$ cat src/rtl/sdram_arb_pkg.sv
// Shared types and helpers for the SDRAM request arbiter.
package sdram_arb_pkg;

    // Command register widths; the arbiter's ADDR_W_p/DATA_W_p must not exceed these.
    localparam int CMD_ADDR_W = 24;
    localparam int CMD_DATA_W = 16;

    // IDLE: choose refresh or request | ISSUE: offer cmd | WAIT_RD: await read data | REF: offer refresh
    typedef enum logic [1:0] {
        IDLE    = 2'd0,
        ISSUE   = 2'd1,
        WAIT_RD = 2'd2,
        REF     = 2'd3
    } state_e;

    typedef struct packed {
        logic                  we;
        logic                  is_ref;
        logic [CMD_ADDR_W-1:0] addr;
        logic [CMD_DATA_W-1:0] wdata;
    } cmd_t;

    function automatic int idx_w(input int n);
        return (n > 1) ? $clog2(n) : 1;
    endfunction

endpackage

$ cat src/rtl/sdram_req_arbiter_rr.sv
// Combinational round-robin arbiter: the search starts at ptr and wraps around.
module rr_arbiter #(
    parameter int N     = 4,
    parameter int IDX_W = 2
) (
    input  logic [N-1:0]     req,
    input  logic [IDX_W-1:0] ptr,
    output logic [N-1:0]     grant,
    output logic [IDX_W-1:0] idx,
    output logic             any
);

    always_comb begin
        grant = '0;
        idx   = '0;
        any   = 1'b0;
        for (int k = 0; k < N; k++) begin
            if (!any && req[(int'(ptr) + k) % N]) begin
                any                          = 1'b1;
                grant[(int'(ptr) + k) % N]   = 1'b1;
                idx                          = IDX_W'((int'(ptr) + k) % N);
            end
        end
    end

endmodule

$ cat src/rtl/sdram_req_arbiter.sv
// Shares one SDRAM command port between NUM_REQ_p requesters and inserts periodic refresh.
// Define SDRAM_ARB_FIXED_PRIO_EN for lowest-index-wins priority instead of round-robin.
module sdram_req_arbiter
    import sdram_arb_pkg::*;
#(
    parameter int NUM_REQ_p      = 4,
    parameter int ADDR_W_p       = 24,
    parameter int DATA_W_p       = 16,
    parameter int REF_INTERVAL_p = 1037
) (
    input  logic                          clk_i,
    input  logic                          rst_ni,
    input  logic [NUM_REQ_p-1:0]          req_valid_i,
    input  logic [NUM_REQ_p-1:0]          req_we_i,
    input  logic [NUM_REQ_p*ADDR_W_p-1:0] req_addr_i,
    input  logic [NUM_REQ_p*DATA_W_p-1:0] req_wdata_i,
    output logic [NUM_REQ_p-1:0]          req_ready_o,
    output logic [NUM_REQ_p-1:0]          rsp_valid_o,
    output logic [DATA_W_p-1:0]           rsp_rdata_o,
    output logic                          mem_valid_o,
    input  logic                          mem_ready_i,
    output logic                          mem_we_o,
    output logic                          mem_ref_o,
    output logic [ADDR_W_p-1:0]           mem_addr_o,
    output logic [DATA_W_p-1:0]           mem_wdata_o,
    input  logic                          mem_rvalid_i,
    input  logic [DATA_W_p-1:0]           mem_rdata_i
);

    localparam int IDX_W = idx_w(NUM_REQ_p);
    localparam int CNT_W = $clog2(REF_INTERVAL_p + 1);

    state_e               state_q, state_d;
    cmd_t                 cmd_q;
    logic [IDX_W-1:0]     owner_q;
    logic                 ref_pend_q;
    logic [CNT_W-1:0]     ref_cnt_q;
    logic                 ref_tick;

    logic [NUM_REQ_p-1:0] grant;
    logic [IDX_W-1:0]     grant_idx;
    logic                 grant_any;
    logic                 grant_fire;

    logic                 sel_we;
    logic [ADDR_W_p-1:0]  sel_addr;
    logic [DATA_W_p-1:0]  sel_wdata;

`ifdef SDRAM_ARB_FIXED_PRIO_EN
    always_comb begin
        grant     = '0;
        grant_idx = '0;
        grant_any = 1'b0;
        for (int i = 0; i < NUM_REQ_p; i++) begin
            if (!grant_any && req_valid_i[i]) begin
                grant_any = 1'b1;
                grant[i]  = 1'b1;
                grant_idx = IDX_W'(i);
            end
        end
    end
`else
    logic [IDX_W-1:0] rr_q;

    rr_arbiter #(
        .N     (NUM_REQ_p),
        .IDX_W (IDX_W)
    ) u_rr_arbiter (
        .req   (req_valid_i),
        .ptr   (rr_q),
        .grant (grant),
        .idx   (grant_idx),
        .any   (grant_any)
    );

    always_ff @(posedge clk_i or negedge rst_ni) begin
        if (!rst_ni) begin
            rr_q <= '0;
        end else if (grant_fire) begin
            rr_q <= (grant_idx == IDX_W'(NUM_REQ_p - 1)) ? '0 : grant_idx + 1'b1;
        end
    end
`endif

    // Ready is combinational, so it is held low while reset is asserted.
    assign grant_fire  = rst_ni && (state_q == IDLE) && !ref_pend_q && grant_any;
    assign req_ready_o = grant_fire ? grant : '0;

    always_comb begin
        sel_we    = 1'b0;
        sel_addr  = '0;
        sel_wdata = '0;
        for (int i = 0; i < NUM_REQ_p; i++) begin
            if (grant[i]) begin
                sel_we    = req_we_i[i];
                sel_addr  = req_addr_i[i*ADDR_W_p +: ADDR_W_p];
                sel_wdata = req_wdata_i[i*DATA_W_p +: DATA_W_p];
            end
        end
    end

    always_comb begin
        state_d = state_q;
        case (state_q)
            IDLE: begin
                if (ref_pend_q)     state_d = REF;
                else if (grant_any) state_d = ISSUE;
            end
            ISSUE: begin
                if (mem_ready_i)    state_d = cmd_q.we ? IDLE : WAIT_RD;
            end
            WAIT_RD: begin
                if (mem_rvalid_i)   state_d = IDLE;
            end
            REF: begin
                if (mem_ready_i)    state_d = IDLE;
            end
            default:                state_d = IDLE;
        endcase
    end

    // The counter reloads on the step that would reach zero, giving one tick every REF_INTERVAL_p clocks.
    assign ref_tick = (ref_cnt_q == CNT_W'(1));

    always_ff @(posedge clk_i or negedge rst_ni) begin
        if (!rst_ni) begin
            state_q     <= IDLE;
            cmd_q       <= '0;
            owner_q     <= '0;
            ref_pend_q  <= 1'b0;
            ref_cnt_q   <= CNT_W'(REF_INTERVAL_p);
            rsp_valid_o <= '0;
            rsp_rdata_o <= '0;
        end else begin
            state_q   <= state_d;
            ref_cnt_q <= ref_tick ? CNT_W'(REF_INTERVAL_p) : ref_cnt_q - 1'b1;

            if (ref_tick) begin
                ref_pend_q <= 1'b1;
            end else if ((state_q == REF) && mem_ready_i) begin
                ref_pend_q <= 1'b0;
            end

            if (grant_fire) begin
                cmd_q.we     <= sel_we;
                cmd_q.is_ref <= 1'b0;
                cmd_q.addr   <= CMD_ADDR_W'(sel_addr);
                cmd_q.wdata  <= CMD_DATA_W'(sel_wdata);
                owner_q      <= grant_idx;
            end else if ((state_q == IDLE) && ref_pend_q) begin
                cmd_q        <= '0;
                cmd_q.is_ref <= 1'b1;
            end

            rsp_valid_o <= '0;
            if ((state_q == WAIT_RD) && mem_rvalid_i) begin
                rsp_valid_o[owner_q] <= 1'b1;
                rsp_rdata_o          <= mem_rdata_i;
            end
        end
    end

    assign mem_valid_o = (state_q == ISSUE) || (state_q == REF);
    assign mem_ref_o   = mem_valid_o && cmd_q.is_ref;
    assign mem_we_o    = mem_valid_o && cmd_q.we;
    assign mem_addr_o  = cmd_q.addr[ADDR_W_p-1:0];
    assign mem_wdata_o = cmd_q.wdata[DATA_W_p-1:0];

endmodule
$ cat config.mk
export PLATFORM = ihp-sg13g2
export DESIGN_NAME = sdram_req_arbiter
export DESIGN_NICKNAME = d
export VERILOG_FILES = /design/src/rtl/sdram_arb_pkg.sv /design/src/rtl/sdram_req_arbiter_rr.sv /design/src/rtl/sdram_req_arbiter.sv
export SDC_FILE = /design/constraint.sdc
export NUM_CORES = 1
export LEC_CHECK = 0
export BUFFER_PORTS_ARGS = -buffer_cell sg13g2_buf_1
export CAP_MARGIN = 20
export CORE_MARGIN = 24
export CORE_UTILIZATION = 35
export CTS_BUF_LIST = sg13g2_buf_16
export DETAILED_ROUTE_END_ITERATION = 8
export PLACE_DENSITY = 0.71
export SLEW_MARGIN = 0
export SYNTH_ARGS = -nofsm -noshare
export SYNTH_HDL_FRONTEND = slang
export SYNTH_SLANG_ARGS = --single-unit
$ cat constraint.sdc
create_clock -name clk_i -period 2.4 [get_ports clk_i]
set_input_delay 0.12 -clock clk_i [delete_from_list [all_inputs] [get_ports clk_i]]
set_output_delay 0.12 -clock clk_i [all_outputs]
set_load 0.02 [all_outputs]
==> flow_metrics.env, run 1 <==
export IMPL_clock_sinks=80
export IMPL_initial_core_util_pct=35.7
export IMPL_final_common_cell="buf_1"
export IMPL_ff2ff_setup_slack_ns=0.73
export IMPL_power_density_nw_per_um2=543
export IMPL_clkLatencyLatePin_ns=0.21
export IMPL_final_setup_skew_ns=0.0110
export IMPL_rsz0062_at_grt="false"
export IMPL_max_cap_viol_count=0
export IMPL_areaGrowthSynthToFinish_pct=29.4
export IMPL_core_um2=22100
export IMPL_hp_class="in2reg"
export IMPL_drive_gt1_share_pct=3.01
export IMPL_grt_ovfl_total=0
export IMPL_critPathRequiredTime_ns=2.28
export IMPL_antenna_found_initial=0
export IMPL_dp_hpwl_um=19700
export IMPL_fp_row_count=39
export IMPL_fin_crit_sh_pct=73.8
export IMPL_cp_start_kind="flip-flop"
export IMPL_final_cell_mix="buf_1 (313), dfrbpq_1 (80), inv_1 (52)"
export IMPL_first_pass_iters=5
export IMPL_cp_max_fo=8
export IMPL_htree_levels=4
export IMPL_syn_area_um2=7910
export IMPL_die_area_um2=39300
export IMPL_slew_headroom_pct=85.2
export IMPL_portBuffers=254
export IMPL_seq_area_um2=3920
export IMPL_ys_types=31
export IMPL_seq_area_frac_synth_pct=49.6
export IMPL_drc=0
export IMPL_drtAntennaViolNets=0
export IMPL_final_net_count=920
export IMPL_ir_drop_uv=5060
export IMPL_grt_pass1_wl_um=32800
export IMPL_crit_arrival_ns=1.65
export IMPL_place_congestion=0.626
export IMPL_reg2reg_depth=8
export IMPL_timing_critical_path_to_type="primary output"
export IMPL_cts_tree="built"
export IMPL_holdPathStages=2
export IMPL_synth_yosys_warnings=1
export IMPL_vias=4293
export IMPL_ys_ff_latch=80
export IMPL_violations="fanout limit"
export IMPL_avgSynthCellArea_um2=16.4
export IMPL_first_iter_violations=238
export IMPL_wl_metal2_um=11600
export IMPL_tns_ns=0
export IMPL_well_tap_count=0
export IMPL_postCtsResizedCells=0
export IMPL_ioPinCount=255
export IMPL_wl_um=22600
export IMPL_synthCells=482
export IMPL_fmaxAchievable_mhz=565
export IMPL_clockBufferDepth=2
export IMPL_synth_net_count=670
export IMPL_fillers=1342
export IMPL_vias_per_cell=5.88
export IMPL_fp_dieH_um=198
export IMPL_insertedDiodeCount=0
export IMPL_total_power_w=0.00555
export IMPL_cts_root_buf="buf_16"
export IMPL_path_class="reg2out"
export IMPL_period_needed_ns=1.77
export IMPL_route_metal4_wl_um=576
export IMPL_routed_wl_metal3_um=10500
export IMPL_die_x_um=198
export IMPL_setup_viol=0
export IMPL_grt_pass1_vias=4473
export IMPL_postCtsSetupRepairBufs=0
export IMPL_hold_ws_ns=0.102
export IMPL_slew_violations=0
export IMPL_p_leak_nw=802
export IMPL_numCtsBuffers=17
export IMPL_grt_max_degree=17
export IMPL_hold_violations=0
export IMPL_tightest_slew_ns=0.370
export IMPL_track_usage_pct=7.56
export IMPL_holdBufCountCts=0
export IMPL_multi_input_area_um2=2980
export IMPL_drv_fanout=1
export IMPL_wl_per_cell_um=31.0
export IMPL_status="complete, but fails checks"
export IMPL_clk_pin_slew_ns=0.02
[critical path: stages (launching register included)]
cell and delay, ns:
dfrbpq_1 0.22, nor2_2 0.11, nand4_1 0.26, nor3_2 0.30, buf_1 0.23, buf_1 0.16, buf_1 0.15
[path summary, 6_finish.rpt]
kind / endpoint / startpoint
hold / removal: rsp_rdata_o[9] / mem_rdata_i[9]
min in group asynchronous: rr_q[1] / rst_ni
max in group asynchronous: mem_wdata_o[1] / rst_ni
setup / recovery: req_ready_o[2] / state_q[1]
setup reg to reg: mem_addr_o[10] / rr_q[1]
hold reg to reg: ref_cnt_q[0] / ref_cnt_q[0]
[report_power, final]
| group | switching [W] | internal (W) |
|---|---|---|
| Clock | 0.000403 | 0.00102 |
| Combinational | 0.000968 | 0.000550 |
| Sequential | 0.000155 | 0.00246 |
[final cells by class]
class | instances | share of cell area, %
Clock buffer | 17 | 7.54
Inverter | 52 | 2.77
Timing Repair Buffer | 314 | 22.3
Sequential cell | 80 | 38.3
Multi-Input combinational cell | 267 | 29.1
[metal layers]
metal | global-route usage (%) | share of wire, % | vias to the layer above
Metal5 | 0 | 0 | -
Metal4 | 0 | 2.5 | 0
Metal3 | 12.7 | 46 | 85
Metal2 | 18.1 | 51 | 1940
Metal1 | - | - | 2268
[registers in the layout, indices dropped and copies added (netlist names)]
name / count
mem_addr_o: 24
mem_wdata_o: 16
rsp_rdata_o: 16
ref_cnt_q: 11
rsp_valid_o: 4
cmd_q: 2
owner_q: 2
rr_q: 2
state_q: 2
ref_pend_q: 1
[cells in the mapped netlist]
cell type | instances | area share (%)
dfrbpq_1 | 80 | 50
buf_1 | 69 | 6.3
inv_1 | 52 | 3.6
nor3_1 | 51 | 5.9
o21ai_1 | 49 | 5.6
a221oi_1 | 45 | 8.3
a22oi_1 | 44 | 6.0
mux2_1 | 17 | 3.9
nor2_1 | 10 | 0.92
a21oi_1 | 9 | 1.0
nand2b_1 | 7 | 0.80
buf_4 | 5 | 0.92
buf_8 | 5 | 1.5
nor2b_1 | 5 | 0.57
buf_2 | 4 | 0.46
nand2_1 | 4 | 0.37
xnor2_1 | 4 | 0.73
xor2_1 | 4 | 0.73
a21o_1 | 3 | 0.48
and2_1 | 3 | 0.34
nand4_1 | 2 | 0.28
nand3_1 | 1 | 0.11
nand3b_1 | 1 | 0.16
nor2_2 | 1 | 0.14
nor3_2 | 1 | 0.21
nor4_1 | 1 | 0.14
nor4_2 | 1 | 0.28
or2_1 | 1 | 0.11
or3_1 | 1 | 0.16
or4_1 | 1 | 0.18
or4_2 | 1 | 0.21
[metrics by stage]
stage                     cell area, um2  std cells  worst slack [ns]  utilization [%]
after global routing               10200        730             0.409             46.2
after CTS                          10200        730             0.562             46.2
after floorplan                     7910        482              1.15                -
after global placement              9460        713             0.768             42.7
final                              10200        730             0.629             46.2
after detailed placement            9460        713             0.675             42.7
[cells by family after synthesis]
kind of cell	after synthesis	synth area share, %
mux	17	3.90
compound gates	150	21.4
flops	80	49.6
simple gates	92	10.8
xor+xnor	8	1.47
buf+inv	135	12.8
No activity file was read; power rests on OpenSTA's default activity.
==> run 2, diff against run 1 <==
--- a/config.mk
+++ b/config.mk
@@ -11,7 +11,7 @@
 export CORE_UTILIZATION = 35
 export CTS_BUF_LIST = sg13g2_buf_16
 export DETAILED_ROUTE_END_ITERATION = 8
-export PLACE_DENSITY = 0.71
+export PLACE_DENSITY = 0.73
 export SLEW_MARGIN = 0
 export SYNTH_ARGS = -nofsm -noshare
 export SYNTH_HDL_FRONTEND = slang
==> constraint.sdc (replaced) <==
create_clock -name clk_i -period 1.6 [get_ports clk_i]
set_input_delay 0.08 -clock clk_i [delete_from_list [all_inputs] [get_ports clk_i]]
set_output_delay 0.08 -clock clk_i [all_outputs]
set_load 0.02 [all_outputs]
==> run 2 against run 1 <==
Effect of this change:
- the flow still finishes with violations (fanout limit)
- die area did not move
- sequential power up 51%
- clock skew is 0.0069 ns higher
- via count up 1.6%
- combinational power rose by 56%
- non-clock buffer count rose by 20
- critical path type unchanged
- critical endpoint is now req_ready_o[1]
==> flow_metrics.env, run 2 (synthesis results as in run 1) <==
export IMPL_numCtsBuffers=17
export IMPL_regToRegStartpoint="rr_q[1]"
export IMPL_hp_class="in2reg"
export IMPL_antenna_found_initial=0
export IMPL_place_congestion=0.619
export IMPL_slew_violations=0
export IMPL_hold_violations=0
export IMPL_wl_per_cell_um=31.0
export IMPL_drc=0
export IMPL_cp_startpoint="rr_q[1]"
export IMPL_timing_critical_path_to_type="primary output"
export IMPL_well_tap_count=0
export IMPL_combPwrFrac_pct=28.0
export IMPL_track_usage_pct=7.78
export IMPL_core_um2=22100
export IMPL_p_sw_w=0.00237
export IMPL_rsz0062_at_grt="false"
export IMPL_clockBufferDepth=2
export IMPL_holdBufCountCts=0
export IMPL_wl_um=23300
export IMPL_tns_ns=0
export IMPL_seq_power_share_pct=46.4
export IMPL_drv_fanout=1
export IMPL_worstHoldStart="mem_rdata_i[11]"
export IMPL_clock_sinks=80
export IMPL_violations="fanout limit"
export IMPL_slew_headroom_pct=83.0
export IMPL_total_power_w=0.00847
export IMPL_vias_per_cell=5.81
export IMPL_cp_start_kind="flip-flop"
export IMPL_hold_ws_ns=0.0541
export IMPL_p_leak_nw=796
export IMPL_grt_max_degree=17
export IMPL_die_area_um2=39300
export IMPL_critPathRequiredTime_ns=1.52
export IMPL_ir_drop_uv=12500
export IMPL_fin_crit_sh_pct=88.2
export IMPL_largest_reg_flops=24
export IMPL_period_needed_ns=1.41
export IMPL_grt_pass1_vias=4566
export IMPL_clkLatencyLatePin_ns=0.22
export IMPL_drtAntennaViolNets=0
export IMPL_power_internal_w=0.00610
export IMPL_insertedDiodeCount=0
export IMPL_cts_tree="built"
export IMPL_path_class="reg2out"
export IMPL_final_cell_mix="buf_1 (319), dfrbpq_1 (80), inv_1 (52)"
export IMPL_crit_arrival_ns=1.33
export IMPL_utilization_pct=47.0
export IMPL_dp_hpwl_um=19800
export IMPL_first_pass_iters=4
export IMPL_swShare_pct=27.9
export IMPL_fmaxAchievable_mhz=708
export IMPL_final_setup_skew_ns=0.0179
export IMPL_htree_levels=4
export IMPL_fp_dieH_um=198
export IMPL_clkPwrFrac_pct=25.6
export IMPL_cp_max_fo=7
export IMPL_max_cap_viol_count=0
export IMPL_grt_pass1_wl_um=33500
export IMPL_initial_core_util_pct=35.7
export IMPL_final_common_cell="buf_1"
export IMPL_drive_gt1_share_pct=4.80
export IMPL_ioPinCount=255
export IMPL_fp_row_count=39
export IMPL_status="complete, but fails checks"
export IMPL_die_x_um=198
export IMPL_cts_root_buf="buf_16"
export IMPL_grt_ovfl_total=0
export IMPL_tightest_slew_ns=0.426
export IMPL_clk_pin_slew_ns=0.02
export IMPL_first_iter_violations=188
export IMPL_areaGrowthSynthToFinish_pct=31.8
export IMPL_power_density_nw_per_um2=813
export IMPL_setup_viol=0
export IMPL_vias=4360
export IMPL_portBuffers=254
export IMPL_final_net_count=940
==> run 2: changes by cell type in the layout (fill, tap and decap cells not counted) <==
cell / change
buf_2: +11
buf_1: +6
buf_4: +3
==> run 2: critical path, stage by stage (launching register included) <==
cell and delay (ns):
dfrbpq_1 0.22, buf_1 0.13, a221oi_1 0.24, buf_1 0.24, nor2b_1 0.14, buf_1 0.14
==> run 2: through the flow <==
step | setup WS [ns] | area, um2 | cells
global placement | 0.129 | 9620 | 730
floorplan | 0.355 | 7910 | 482
global route | 0.00713 | 10400 | 750
CTS | 0.133 | 10400 | 750
finish | 0.188 | 10400 | 750
detailed placement | 0.102 | 9620 | 730
==> run 2: repair_timing <==
item,in CTS,in global routing
setup endpoints to repair,1,2
gates cloned,0,0
gates resized for setup,0,2
setup buffers,3,0
endpoints found under the hold margin,0,0
pin swaps,1,0
==> run 2: path summary, 6_finish.rpt <==
path,to,slack [ns],cells past startpoint
setup / recovery,req_ready_o[1],0.19,5
hold / removal,rsp_rdata_o[11],0.05,2
setup reg to reg,mem_wdata_o[9],0.19,6
hold reg to reg,ref_cnt_q[7],0.27,1
max in group asynchronous,mem_wdata_o[11],0.55,5
min in group asynchronous,cmd_q[40],0.19,1
==> run 2: power groups by stage <==
stage               Sequential (W)  Combinational, W  Clock [W]
finish                     0.00393           0.00237    0.00217
global route               0.00399           0.00261    0.00229
CTS                        0.00393           0.00239    0.00221
detailed placement         0.00395           0.00238          0
global placement           0.00394           0.00235          0
floorplan                  0.00400           0.00151          0
==> run 2: area by class of cell <==
cell class                      count  area (um2)
Inverter                           52         283
Timing Repair Buffer              334        2470
Multi-Input combinational cell    267        2980
Clock buffer                       17         771
Sequential cell                    80        3920
Fill cell                        1322       11700
==> run 2: per-layer routing <==
layer   track usage [%]  wire length (um)  vias up
Metal2             18.7             12000     1974
Metal3             13.0             10800       80
Metal4                0               510        0
Metal5                0                 0        -
Metal1                -                 -     2306
==> run 3, diff against run 2 <==
--- a/config.mk
+++ b/config.mk
@@ -7,11 +7,10 @@
 export LEC_CHECK = 0
 export BUFFER_PORTS_ARGS = -buffer_cell sg13g2_buf_1
 export CAP_MARGIN = 20
-export CORE_MARGIN = 24
 export CORE_UTILIZATION = 35
 export CTS_BUF_LIST = sg13g2_buf_16
 export DETAILED_ROUTE_END_ITERATION = 8
-export PLACE_DENSITY = 0.73
+export PLACE_DENSITY = 0.76
 export SLEW_MARGIN = 0
 export SYNTH_ARGS = -nofsm -noshare
 export SYNTH_HDL_FRONTEND = slang
==> run 3 against run 2 <==
Effect of this change:
- the flow still finishes with violations (fanout limit)
- cell area up 0.10%
- worst setup slack lost 0.039 ns
- wire length fell by 7.3%
- fmax decreased by 2.7%
- register-to-register slack better by 0.07 ns
- utilization rose by 0.20 points
- critical path depth rose by 2
- combinational power is essentially flat
- via count is 0.41% lower
- die area down 13%
- critical endpoint unchanged
- largest power group unchanged
- highest routed layer unchanged
==> flow_metrics.env, run 3 (synthesis results as in run 1) <==
export IMPL_grt_ovfl_total=0
export IMPL_combPwrFrac_pct=28.1
export IMPL_cp_max_fo=8
export IMPL_timing_critical_path_to_type="primary output"
export IMPL_path_class="reg2out"
export IMPL_grt_max_degree=17
export IMPL_regToRegStartpoint="state_q[1]"
export IMPL_antenna_found_initial=0
export IMPL_drv_fanout=1
export IMPL_clock_sinks=80
export IMPL_ir_drop_uv=8640
export IMPL_utilization_pct=47.2
export IMPL_clk_pin_slew_ns=0.02
export IMPL_final_cell_mix="buf_1 (315), dfrbpq_1 (80), inv_1 (52)"
export IMPL_cts_tree="built"
export IMPL_fillers=1302
export IMPL_tns_ns=0
export IMPL_min_to="rsp_rdata_o[12]"
export IMPL_status="complete, but fails checks"
export IMPL_hold_violations=0
export IMPL_vias_per_cell=5.83
export IMPL_tightest_slew_ns=0.312
export IMPL_areaGrowthSynthToFinish_pct=31.9
export IMPL_hp_class="in2reg"
export IMPL_track_usage_pct=8.34
export IMPL_vias=4342
export IMPL_wl_um=21600
export IMPL_die_x_um=185
export IMPL_critPathRequiredTime_ns=1.52
export IMPL_crit_arrival_ns=1.37
export IMPL_max_cap_viol_count=0
export IMPL_drtAntennaViolNets=0
export IMPL_hold_ws_ns=0.0534
export IMPL_dp_hpwl_um=18200
export IMPL_insertedDiodeCount=0
export IMPL_p_leak_nw=792
export IMPL_initial_core_util_pct=35.8
export IMPL_power_internal_w=0.00614
export IMPL_fp_dieH_um=185
export IMPL_slew_violations=0
export IMPL_grt_pass1_vias=4585
export IMPL_cp_start_kind="flip-flop"
export IMPL_reg2reg_depth=7
export IMPL_critPathBufInv=5
export IMPL_final_common_cell="buf_1"
export IMPL_drive_gt1_share_pct=4.83
export IMPL_period_needed_ns=1.45
export IMPL_clkLatencyLatePin_ns=0.21
export IMPL_seq_area_um2=3920
export IMPL_place_congestion=0.611
export IMPL_crit_chain="buf_2 -> a221oi_1 -> buf_8 -> buf_8 -> buf_2 -> nor2b_1 -> buf_1"
export IMPL_die_area_um2=34300
export IMPL_multi_input_area_um2=2980
export IMPL_clockBufferDepth=2
export IMPL_slowest_stage="dfrbpq_1"
export IMPL_setup_viol=0
export IMPL_first_iter_violations=194
export IMPL_cpLargestDelayFamily="buffers and inverters"
export IMPL_p_sw_w=0.00233
export IMPL_seq_power_share_pct=46.5
export IMPL_largest_reg_flops=24
export IMPL_total_power_w=0.00847
export IMPL_holdBufCountCts=0
export IMPL_worstHoldStart="mem_rdata_i[12]"
export IMPL_swShare_pct=27.5
export IMPL_slew_headroom_pct=87.6
export IMPL_well_tap_count=0
export IMPL_ioPinCount=255
export IMPL_core_um2=22100
export IMPL_grt_pass1_wl_um=31700
export IMPL_rsz0062_at_grt="false"
export IMPL_final_setup_skew_ns=0.00399
export IMPL_violations="fanout limit"
export IMPL_wl_per_cell_um=29.0
export IMPL_fp_row_count=39
export IMPL_ff2ff_setup_slack_ns=0.26
export IMPL_drc=0
export IMPL_final_net_count=935
export IMPL_portBuffers=254
export IMPL_fin_crit_sh_pct=90.7
export IMPL_numCtsBuffers=17
export IMPL_power_density_nw_per_um2=812
export IMPL_fmaxAchievable_mhz=689
export IMPL_max_stage_delay_ns=0.22
export IMPL_htree_levels=4
export IMPL_holdPathStages=2
export IMPL_reg2reg_to="mem_addr_o[21]"
export IMPL_clkPwrFrac_pct=25.4
export IMPL_first_pass_iters=4
export IMPL_cts_root_buf="buf_16"
-- run 3: cell types whose count changed in the layout (fill, tap and decap cells not counted) --
cell	delta
nor3_1	-1
buf_4	-3
buf_8	+4
buf_2	-2
nor3_2	+1
buf_1	-4
-- run 3: layout make-up --
type                    count  area share [%]
flip-flops and latches     80            37.6
multi-input cells         267            28.6
repair buffers            329            23.7
inverters                  52            2.71
clock buffers              17            7.39
-- run 3: power by group through the flow --
stage | registers (W) | clock network (W) | logic [W]
2_1_floorplan | 0.00400 | 0 | 0.00151
3_3_place_gp | 0.00394 | 0 | 0.00235
3_5_place_dp | 0.00395 | 0 | 0.00238
4_1_cts | 0.00394 | 0.00219 | 0.00239
5_1_grt | 0.00399 | 0.00226 | 0.00262
6_report | 0.00394 | 0.00215 | 0.00238
-- run 3: worst reg2reg max path, stage by stage (launching register included) --
cell      delay (ns)
dfrbpq_1        0.22
nor2_2          0.11
nand4_1         0.19
nor3_2          0.20
buf_1           0.18
buf_2           0.16
a22oi_1         0.09
o21ai_1         0.06
-- run 3: worst max-delay path by stage --
stage / from / endpoint / slack, ns / cells after the start
after floorplan: state_q[0] / mem_wdata_o[8] / 0.35 / 8
after global placement: req_valid_i[1] / mem_wdata_o[0] / 0.27 / 7
after detailed placement: req_valid_i[1] / mem_wdata_o[8] / 0.23 / 7
after CTS: rr_q[1] / req_ready_o[1] / 0.07 / 7
after global routing: rr_q[1] / req_ready_o[1] / 0.05 / 7
final: rr_q[1] / req_ready_o[1] / 0.15 / 7
-- run 3: routing by layer --
metal / GRT usage [%] / wire [um] / up-vias
Metal1: - / - / 2298
Metal2: 19.6 / 10700 / 1960
Metal3: 14.2 / 10600 / 84
Metal4: 0 / 354 / 0
Metal5: 0 / 0 / -
-- run 3: per-stage QoR --
stage	setup slack, ns	cell area, um2	std cells
floorplan	0.355	7910	482
global placement	0.266	9650	728
detailed placement	0.226	9650	728
CTS	0.0694	10400	745
global route	0.0530	10400	745
finish	0.149	10400	745
-- run 3: what timing repair did --
item	4_1_cts	5_1_grt
setup buffers	0	0
setup endpoints to repair	0	2
resized for setup	0	4
